===== src/rtl/stage3_event_monitor.sv =====
// ---------------------------------------------------------------------------
// stage3_event_monitor
//
// Downstream monitor on the ff2 bit coming out of stage2. It finds rising
// edges of ff2 and counts them over back-to-back windows of WIN_LEN cycles.
// At the end of each window it reports the count with a one-cycle strobe.
// It also keeps a saturating lifetime total of counted edges. A sticky alarm
// is raised when any window's count reaches THRESH.
//
// Parameters
//   CNT_W    width of the window count and the lifetime total
//   WIN_LEN  window length in clk cycles (must be >= 2)
//   THRESH   a window count >= THRESH raises the alarm
//
// Ports
//   clk        in   1      system clock; all logic runs on the rising edge
//   rst        in   1      synchronous reset, active-high
//   ff2        in   1      monitored bit from stage2
//   en         in   1      1 = run windows, 0 = idle (a partial window is dropped)
//   clr        in   1      synchronous clear of alarm, total and current window
//   win_count  out  CNT_W  edge count of the last completed window
//   win_valid  out  1      one-cycle strobe; win_count was just updated
//   alarm      out  1      sticky flag for a window that reached THRESH
//   total_cnt  out  CNT_W  saturating count of all counted edges
//   busy       out  1      registered, 1 while the FSM is not IDLE
//
// Priority of the control inputs is rst > clr > en.
// ---------------------------------------------------------------------------
module stage3_event_monitor #(
  parameter int CNT_W   = 8,
  parameter int WIN_LEN = 16,
  parameter int THRESH  = 4
) (
  input  logic             clk,
  input  logic             rst,
  input  logic             ff2,
  input  logic             en,
  input  logic             clr,
  output logic [CNT_W-1:0] win_count,
  output logic             win_valid,
  output logic             alarm,
  output logic [CNT_W-1:0] total_cnt,
  output logic             busy
);

  // The window position counter only has to reach WIN_LEN-1.
  localparam int WC_W = (WIN_LEN > 2) ? $clog2(WIN_LEN) : 1;
  localparam logic [WC_W-1:0]  WIN_LAST = WC_W'(WIN_LEN - 1);
  localparam logic [CNT_W-1:0] CNT_MAX  = '1;

  // FSM encoding.
  localparam logic [1:0] IDLE  = 2'd0;
  localparam logic [1:0] RUN   = 2'd1;
  localparam logic [1:0] ALARM = 2'd2;

  logic [1:0]       state;
  logic [1:0]       state_d;
  logic             ff2_q;
  logic [WC_W-1:0]  win_cnt;
  logic [CNT_W-1:0] ev_cnt;

  logic             rise;
  logic             counting;
  logic             win_end;
  logic [CNT_W-1:0] ev_next;
  logic [CNT_W-1:0] total_next;
  logic             hit;

  // Increment by one bit, but stick at the all-ones value instead of wrapping.
  function automatic logic [CNT_W-1:0] sat_inc(input logic [CNT_W-1:0] v,
                                               input logic inc);
    if (inc && (v != CNT_MAX)) begin
      return v + CNT_W'(1);
    end
    return v;
  endfunction

  // Edge detection and window bookkeeping.
  // Edges count only while a window is really advancing: the state is RUN
  // or ALARM and en is still high. The cycle that leaves for IDLE is
  // therefore not counted. A clr cycle is excluded further down by its
  // own branch. win_end marks the last cycle of a window. The edge seen in
  // that cycle is folded into the reported count through ev_next.
  always_comb begin
    rise       = ff2 & ~ff2_q;
    counting   = ((state == RUN) || (state == ALARM)) && en;
    win_end    = counting && (win_cnt == WIN_LAST);
    ev_next    = sat_inc(ev_cnt, rise);
    total_next = sat_inc(total_cnt, rise);
    hit        = (int'(ev_next) >= THRESH);
  end

  // Next-state logic.
  // clr wins over everything except reset. After clr the FSM restarts a
  // fresh window if en is high. The ALARM state is dropped because the
  // alarm flag itself is cleared. A window that ends with a hit moves
  // RUN to ALARM. ALARM keeps counting exactly like RUN.
  always_comb begin
    state_d = state;
    if (clr) begin
      state_d = en ? RUN : IDLE;
    end else begin
      case (state)
        IDLE: begin
          if (en) begin
            state_d = RUN;
          end
        end
        RUN, ALARM: begin
          if (!en) begin
            state_d = IDLE;
          end else if (win_end && hit) begin
            state_d = ALARM;
          end
        end
        default: state_d = IDLE;
      endcase
    end
  end

  // State register, plus busy registered from the next state.
  // busy therefore changes on the same edge as the state.
  always_ff @(posedge clk) begin
    if (rst) begin
      state <= IDLE;
      busy  <= 1'b0;
    end else begin
      state <= state_d;
      busy  <= (state_d != IDLE);
    end
  end

  // Previous-cycle copy of ff2 for the rise detector.
  // It follows ff2 even while idle or clearing. This means a level that is
  // already high when counting starts is not mistaken for a new edge.
  always_ff @(posedge clk) begin
    if (rst) begin
      ff2_q <= 1'b0;
    end else begin
      ff2_q <= ff2;
    end
  end

  // Window position and in-window edge count.
  // Both counters reset at a window end so that the next window follows
  // with no gap. Outside of counting cycles they are held at zero. This
  // covers idle cycles, RUN entry, an aborted window and a clear.
  always_ff @(posedge clk) begin
    if (rst) begin
      win_cnt <= '0;
      ev_cnt  <= '0;
    end else if (clr || !counting || win_end) begin
      win_cnt <= '0;
      ev_cnt  <= '0;
    end else begin
      win_cnt <= win_cnt + WC_W'(1);
      ev_cnt  <= ev_next;
    end
  end

  // Window report and sticky alarm.
  // The strobe is the default-low pulse, set only on the edge that closes
  // a window. A clear on that same cycle suppresses both the report and
  // the alarm. win_count is left alone by clr so the last report stays
  // readable.
  always_ff @(posedge clk) begin
    if (rst) begin
      win_count <= '0;
      win_valid <= 1'b0;
      alarm     <= 1'b0;
    end else begin
      win_valid <= 1'b0;
      if (clr) begin
        alarm <= 1'b0;
      end else if (win_end) begin
        win_count <= ev_next;
        win_valid <= 1'b1;
        if (hit) begin
          alarm <= 1'b1;
        end
      end
    end
  end

  // Lifetime total of counted edges.
  // It saturates instead of wrapping, and it holds its value while idle.
  always_ff @(posedge clk) begin
    if (rst) begin
      total_cnt <= '0;
    end else if (clr) begin
      total_cnt <= '0;
    end else if (counting) begin
      total_cnt <= total_next;
    end
  end

endmodule


===== config.mk =====
export PLATFORM = ihp-sg13g2
export DESIGN_NAME = stage3_event_monitor
export DESIGN_NICKNAME = d
export VERILOG_FILES = /design/src/rtl/stage3_event_monitor.sv
export SDC_FILE = /design/constraint.sdc
export NUM_CORES = 1
export LEC_CHECK = 0
export BUFFER_PORTS_ARGS = -buffer_cell sg13g2_buf_2
export CAP_MARGIN = 15
export CORE_UTILIZATION = 60
export DETAILED_ROUTE_END_ITERATION = 12
export PLACE_DENSITY_LB_ADDON = 0.05
export RECOVER_POWER = 25
export SLEW_MARGIN = 10
export SYNTH_ARGS = -nofsm -noshare
export SYNTH_HDL_FRONTEND = slang
export SYNTH_SLANG_ARGS = --single-unit

===== constraint.sdc =====
create_clock -name clk -period 2.35 [get_ports clk]
set_clock_uncertainty 0.2 [all_clocks]
set_input_delay 0.1175 -clock clk [delete_from_list [all_inputs] [get_ports clk]]
set_output_delay 0.1175 -clock clk [all_outputs]
set_load 0.03 [all_outputs]

==> results of run 1 <==
## flip-flops by register name, indices dropped and copies added, names as in the netlist
| signal | cells |
|---|---|
| state | 2 |
| alarm | 1 |
| ff2_q | 1 |
| total_cnt | 8 |
| busy | 1 |
| win_valid | 1 |
| win_count | 8 |
| ev_cnt | 8 |
| win_cnt | 4 |
## critical path, cell delays in order, from the launching register on
cell           delay [ps]
dfrbpq_1              180
nand2b_1              190
nor3_2                220
a22oi_1               180
o21ai_1               130
a21oi_1                80
dlygate4sd3_1         390
## metrics by stage
step           hold slack [ps]  cell area [um2]  power [mW]  std cells  utilization [%]
2_1_floorplan            -29.7             3180       0.811        204                -
3_3_place_gp              62.8             3380       0.818        227             71.4
3_5_place_dp              63.9             3380       0.818        227             71.4
4_1_cts                   99.0             3630        1.11        247             76.6
5_1_grt                    106             3600        1.14        247             76.1
6_report                  93.2             3600        1.10        247             76.1
## metal layers
metal	routed length, um	up-vias	GRT usage [%]
Metal4	207	0	0.268
Metal1	-	721	-
Metal3	2020	35	9.55
Metal5	0	-	0
Metal2	2760	587	19.4
## path summary, 6_finish.rpt
| path | start | endpoint | slack, ps | cells past startpoint |
|---|---|---|---|---|
| max | ff2_q | state[1] | 670 | 6 |
| min | alarm | alarm | 90 | 2 |
| max reg2reg | ff2_q | state[1] | 670 | 6 |
| min reg2reg | alarm | alarm | 90 | 2 |
## layout make-up
| type | count | area share, % |
|---|---|---|
| Clock buffer | 9 | 3.63 |
| Clock inverter | 6 | 0.907 |
| Inverter | 7 | 1.06 |
| Multi-Input combinational cell | 126 | 33.3 |
| Sequential cell | 34 | 46.2 |
| Tie cell | 34 | 6.85 |
| Timing Repair Buffer | 31 | 8.01 |
## cells by family (layout without fill, tap and decap cells)
kind of cell / after synthesis / after routing / synth area share [%]
compound gates: 24 / 24 / 7.89
buf+inv: 10 / 53 / 2.34
simple gates: 90 / 90 / 26.8
mux: 1 / 1 / 0.679
other cells: 1 / 34 / 0.247
flops: 34 / 34 / 56.6
xor+xnor: 11 / 11 / 5.43
## report_power, final
part	switching (mW)	internal, mW
Sequential	0.00140	0.785
Combinational	0.0187	0.00967
Clock	0.136	0.148
## timing repair
action                    CTS  global route
hold buffers                5             0
setup buffers               0             0
hold endpoints to repair    9             0
## cells in the final DEF (no fill, tap or decap)
master / n
a21oi_1: 9
a22oi_1: 8
and2_1: 2
and4_1: 1
buf_1: 16
buf_2: 10
buf_4: 9
dfrbpq_1: 34
dlygate4sd3_1: 5
inv_1: 13
mux2_2: 1
nand2_1: 20
nand2b_1: 6
nand2b_2: 1
nand3_1: 3
nand3b_1: 1
nand4_1: 5
nor2_1: 25
nor2b_1: 6
nor3_1: 11
nor3_2: 3
nor4_1: 3
o21ai_1: 7
or2_1: 2
or2_2: 1
tiehi: 34
xnor2_1: 7
xor2_1: 4
==> flow_metrics.py, run 1 <==
metrics = {
    "yosys": {
        "synth.ff_latch_count": 34,
        "postSynthCellCount": 171,
        "synth.top_cells.by_area": "dfrbpq_1 57%, nor2_1 6.2%, nand2_1 4.9%",
        "syn_area_um2": 2940,
        "syn_avg_cell_area_um2": 17.2,
        "synth_top_flop_cell": "dfrbpq_1",
        "synth.yosys.seq_area_share_pct": 56.6,
        "synthDominantAreaCellType": "dfrbpq_1",
        "yosys.cell_types.count": 27,
        "yosys_warnings": 1,
        "synth_top_area_share_pct": 56.6,
        "post_synth_most_frequent_cells": "34 x dfrbpq_1, 25 x nor2_1, 20 x nand2_1",
        "yosysMostFrequentCell": "dfrbpq_1",
    },
    "pwr": {
        "cellLeakagePower_nw": 86.3,
        "vdd_drop_max_mv": 1.81,
        "power.density_nw_per_um2": 305,
    },
    "finish": {
        "multi_input_comb_area_um2": 1200,
        "final_layout_size_suffix_gt1_share_pct": 10.1,
        "areaGrowthSynthToFinish_pct": 22.5,
        "insertedDiodeCount": 0,
        "layout.area.seq_um2": 1670,
        "nFillCells": 214,
        "finalNetCount": 248,
    },
    "run": {
        "drv.max_cap_violation_count": 0,
    },
    "placed_design": {
        "gp_congestion": 0.491,
        "dp_hpwl_um": 3720,
        "placement.io_buffers": 23,
        "worst_slack_at_placement_ps": 965,
    },
    "floorplan": {
        "design.core.area_um2": 4740,
        "fp.dieH_um": 105,
        "well_tap_count": 0,
        "design.die.area_um2": 11000,
        "num_io_pins": 24,
        "die_x_um": 105,
        "floorplan.rows": 18,
        "floorplan.initialDensity_pct": 62.1,
    },
    "sta": {
        "final_worst_setup_slack_ps": 671,
        "pins_over_their_slew_limit": 0,
        "timing.max_slew.rel_slack_pct": 88.6,
        "timing.final.hold_violations": 0,
        "timing.final.crit_period_ps": 1680,
        "finalCritPeriodShare_pct": 71.5,
        "fmax_mhz": 595,
        "final_setup_violations": 0,
        "unrepaired_setup_endpoints_after_global_routing": "false",
        "timing.setup.tns_ps": 0,
        "tightest_slew_ps": 285,
        "fanout_violations": 0,
    },
    "clocking": {
        "cts_made_buffers": 9,
        "cts.clk_slew.worst_paths_ps": 40,
        "cts_tree": "built",
        "cts_sinks": 34,
        "cts_max_path_buffers": 2,
        "cts_resized": 0,
        "clock_latency_ps": 220,
        "h-tree-depth": 3,
        "clock_tree_root_buffer_cell": "buf_4",
    },
    "drt": {
        "dr.first_iter.drc_count": 63,
        "drt_pre_antenna_iters": 4,
        "drcViolationCount": 0,
        "drtAntennaViolNets": 0,
        "per_cell_routed_wire_length_um": 20.2,
        "detail_route.vias_per_cell": 5.44,
        "detailed_route_wire_length_um": 4990,
        "dr_total_vias": 1343,
    },
    "hold_path": {
        "worstHoldPathType": "register to register",
    },
    "setup_path": {
        "cp_arrival_ps": 1580,
        "worst_path_class_setup": "register to register",
        "worst-endpoint-required_ps": 2250,
        "startpoint_class": "register",
        "crit_path_max_fanout": 5,
        "end_kind": "register",
    },
    "global_route": {
        "antenna_found_initial": 0,
        "first_global_vias": 1306,
        "grt_start_max_net_pins": 9,
        "globalRouteOverflowTotal": 0,
        "first_pass_grt_wire_length_um": 8060,
        "groute.usage.overall_pct": 6.97,
    },
    "status": {
        "run_status": "complete, no violations",
    },
}
No activity file was read; power rests on OpenSTA's default activity.
==> inputs of run 2 (changes only) <==
--- a/config.mk
+++ b/config.mk
@@ -7,7 +7,7 @@
 export LEC_CHECK = 0
 export BUFFER_PORTS_ARGS = -buffer_cell sg13g2_buf_2
 export CAP_MARGIN = 15
-export CORE_UTILIZATION = 60
+export CORE_UTILIZATION = 51
 export DETAILED_ROUTE_END_ITERATION = 12
 export PLACE_DENSITY_LB_ADDON = 0.05
 export RECOVER_POWER = 25
==> constraint.sdc (replaced) <==
create_clock -name clk -period 1.4 [get_ports clk]
set_clock_uncertainty 0.2 [all_clocks]
set_input_delay 0.07 -clock clk [delete_from_list [all_inputs] [get_ports clk]]
set_output_delay 0.07 -clock clk [all_outputs]
set_load 0.03 [all_outputs]
==> run 2 against run 1 <==
Net effect:
- worst setup slack lost 620 ps
- global-route usage decreased by 1.2 points
- via count fell by 3.1%
- sequential power increased by 68%
- total power increased by 68%
- die area up 12%
- maximum frequency grew 24%
- sequential share of layout area decreased by 0.89 points
- combinational power is 73% higher
- non-clock buffer count is 9 higher
- highest routed layer unchanged
==> flow_metrics.py, run 2 (synthesized netlist as in run 1, its figures left out) <==
metrics = {
    "global_route": {
        "globalRouteOverflowTotal": 0,
        "first_global_vias": 1284,
        "groute.usage.overall_pct": 5.82,
        "first_pass_grt_wire_length_um": 7830,
        "grt_start_max_net_pins": 9,
        "antenna_found_initial": 0,
    },
    "placed_design": {
        "gp_congestion": 0.455,
        "detailed_place.area_um2": 3440,
        "placement.io_buffers": 23,
        "dp_hpwl_um": 3710,
    },
    "drt": {
        "metal4WireLength_um": 56,
        "dr_total_vias": 1302,
        "drt_pre_antenna_iters": 6,
        "detailed_route_wire_length_um": 4780,
        "metal2_length_um": 2790,
        "drcViolationCount": 0,
        "per_cell_routed_wire_length_um": 18.7,
        "dr.first_iter.drc_count": 90,
        "dr_wl_metal3_um": 1930,
        "drtAntennaViolNets": 0,
        "detail_route.vias_per_cell": 5.09,
    },
    "sta": {
        "tightest_slew_ps": 259,
        "timing.final.hold_violations": 0,
        "timing.setup.tns_ps": 0,
        "final_setup_violations": 0,
        "timing.max_slew.rel_slack_pct": 89.7,
        "pins_over_their_slew_limit": 0,
        "timing.final.crit_period_ps": 1350,
        "fmax_mhz": 740,
        "finalCritPeriodShare_pct": 96.5,
        "unrepaired_setup_endpoints_after_global_routing": "true",
        "fanout_violations": 0,
    },
    "floorplan": {
        "fp.dieH_um": 111,
        "floorplan.initialDensity_pct": 54.3,
        "floorplan.rows": 19,
        "well_tap_count": 0,
        "num_io_pins": 24,
        "design.core.area_um2": 5410,
        "die_x_um": 111,
        "design.die.area_um2": 12300,
    },
    "setup_path": {
        "worst-endpoint-required_ps": 1290,
        "end_kind": "register",
        "crit_path_max_fanout": 6,
        "worst_path_class_setup": "register to register",
        "cp_arrival_ps": 1240,
        "startpoint_class": "register",
    },
    "clocking": {
        "cts_made_buffers": 9,
        "cts_sinks": 34,
        "cts_tree": "built",
        "h-tree-depth": 3,
        "clock_latency_ps": 220,
        "clock_tree_root_buffer_cell": "buf_4",
        "cts_max_path_buffers": 2,
        "cts.clk_slew.worst_paths_ps": 40,
    },
    "pwr": {
        "power.density_nw_per_um2": 503,
        "cellLeakagePower_nw": 125,
        "vdd_drop_max_mv": 3.29,
    },
    "finish": {
        "insertedDiodeCount": 0,
        "design_area_um2": 3670,
        "final_layout_size_suffix_gt1_share_pct": 11.7,
        "mostFrequentLayoutCells": "34 x dfrbpq_1, 34 x tiehi, 25 x nor2_1",
        "areaGrowthSynthToFinish_pct": 24.9,
        "largestRegisters": "ev_cnt: 8 flops, total_cnt: 8 flops, win_count: 8 flops",
        "finalNetCount": 257,
    },
    "status": {
        "run_status": "complete, no violations",
    },
    "hold_path": {
        "worstHoldPathType": "primary input to register",
    },
    "run": {
        "drv.max_cap_violation_count": 0,
    },
}
run 2: worst paths after layout:
check	from	endpoint	slack, ps	cells past startpoint
hold / removal	ff2	total_cnt[6]	80	6
setup reg to reg	ev_cnt[5]	win_count[2]	50	5
hold reg to reg	alarm	alarm	90	2
setup / recovery	ev_cnt[5]	win_count[2]	50	5
run 2: routing by layer:
metal / vias to the layer above / track usage (%) / part of all wire [%]
Metal4: 0 / 0 / 1.2
Metal5: - / 0 / 0
Metal1: 738 / - / -
Metal3: 10 / 8.16 / 40
Metal2: 554 / 16.2 / 58
run 2: final cells by class:
| class | instances | area [um2] |
|---|---|---|
| tie cells | 34 | 247 |
| multi-input cells | 126 | 1200 |
| repair buffers | 40 | 359 |
| fillers | 263 | 1740 |
| flip-flops and latches | 34 | 1670 |
| clock buffers | 9 | 131 |
| inverters | 7 | 38.1 |
| clock inverters | 6 | 32.7 |
run 2: stage by stage:
stage	cells	util, %	setup slack [ps]	hold WS (ps)	total power [mW]
after floorplan	204	-	176	-77.2	1.36
after detailed placement	234	63.6	51.4	11.7	1.37
after global routing	256	67.9	-89.4	104	1.92
after CTS	253	67.8	37.7	75.4	1.86
after global placement	234	63.6	134	7.83	1.37
final	256	67.9	48.9	77.8	1.85
run 2: report_power, final:
group	total (mW)	internal, mW	switching, mW
Sequential	1.32	1.32	0.00219
Clock	0.481	0.248	0.233
Combinational	0.0492	0.0175	0.0317
run 2: critical path: stages, from the launching register on:
cell	delay (ps)
dfrbpq_1	230
nand4_1	220
nor3_1	230
nor2_1	100
xnor2_1	130
a22oi_1	100
run 2: timing repair:
action | in CTS | in global routing
endpoints found under the hold margin | 17 | 0
hold buffers | 4 | 0
setup endpoints to repair | 0 | 16
resized for setup | 0 | 0
setup buffers | 0 | 3
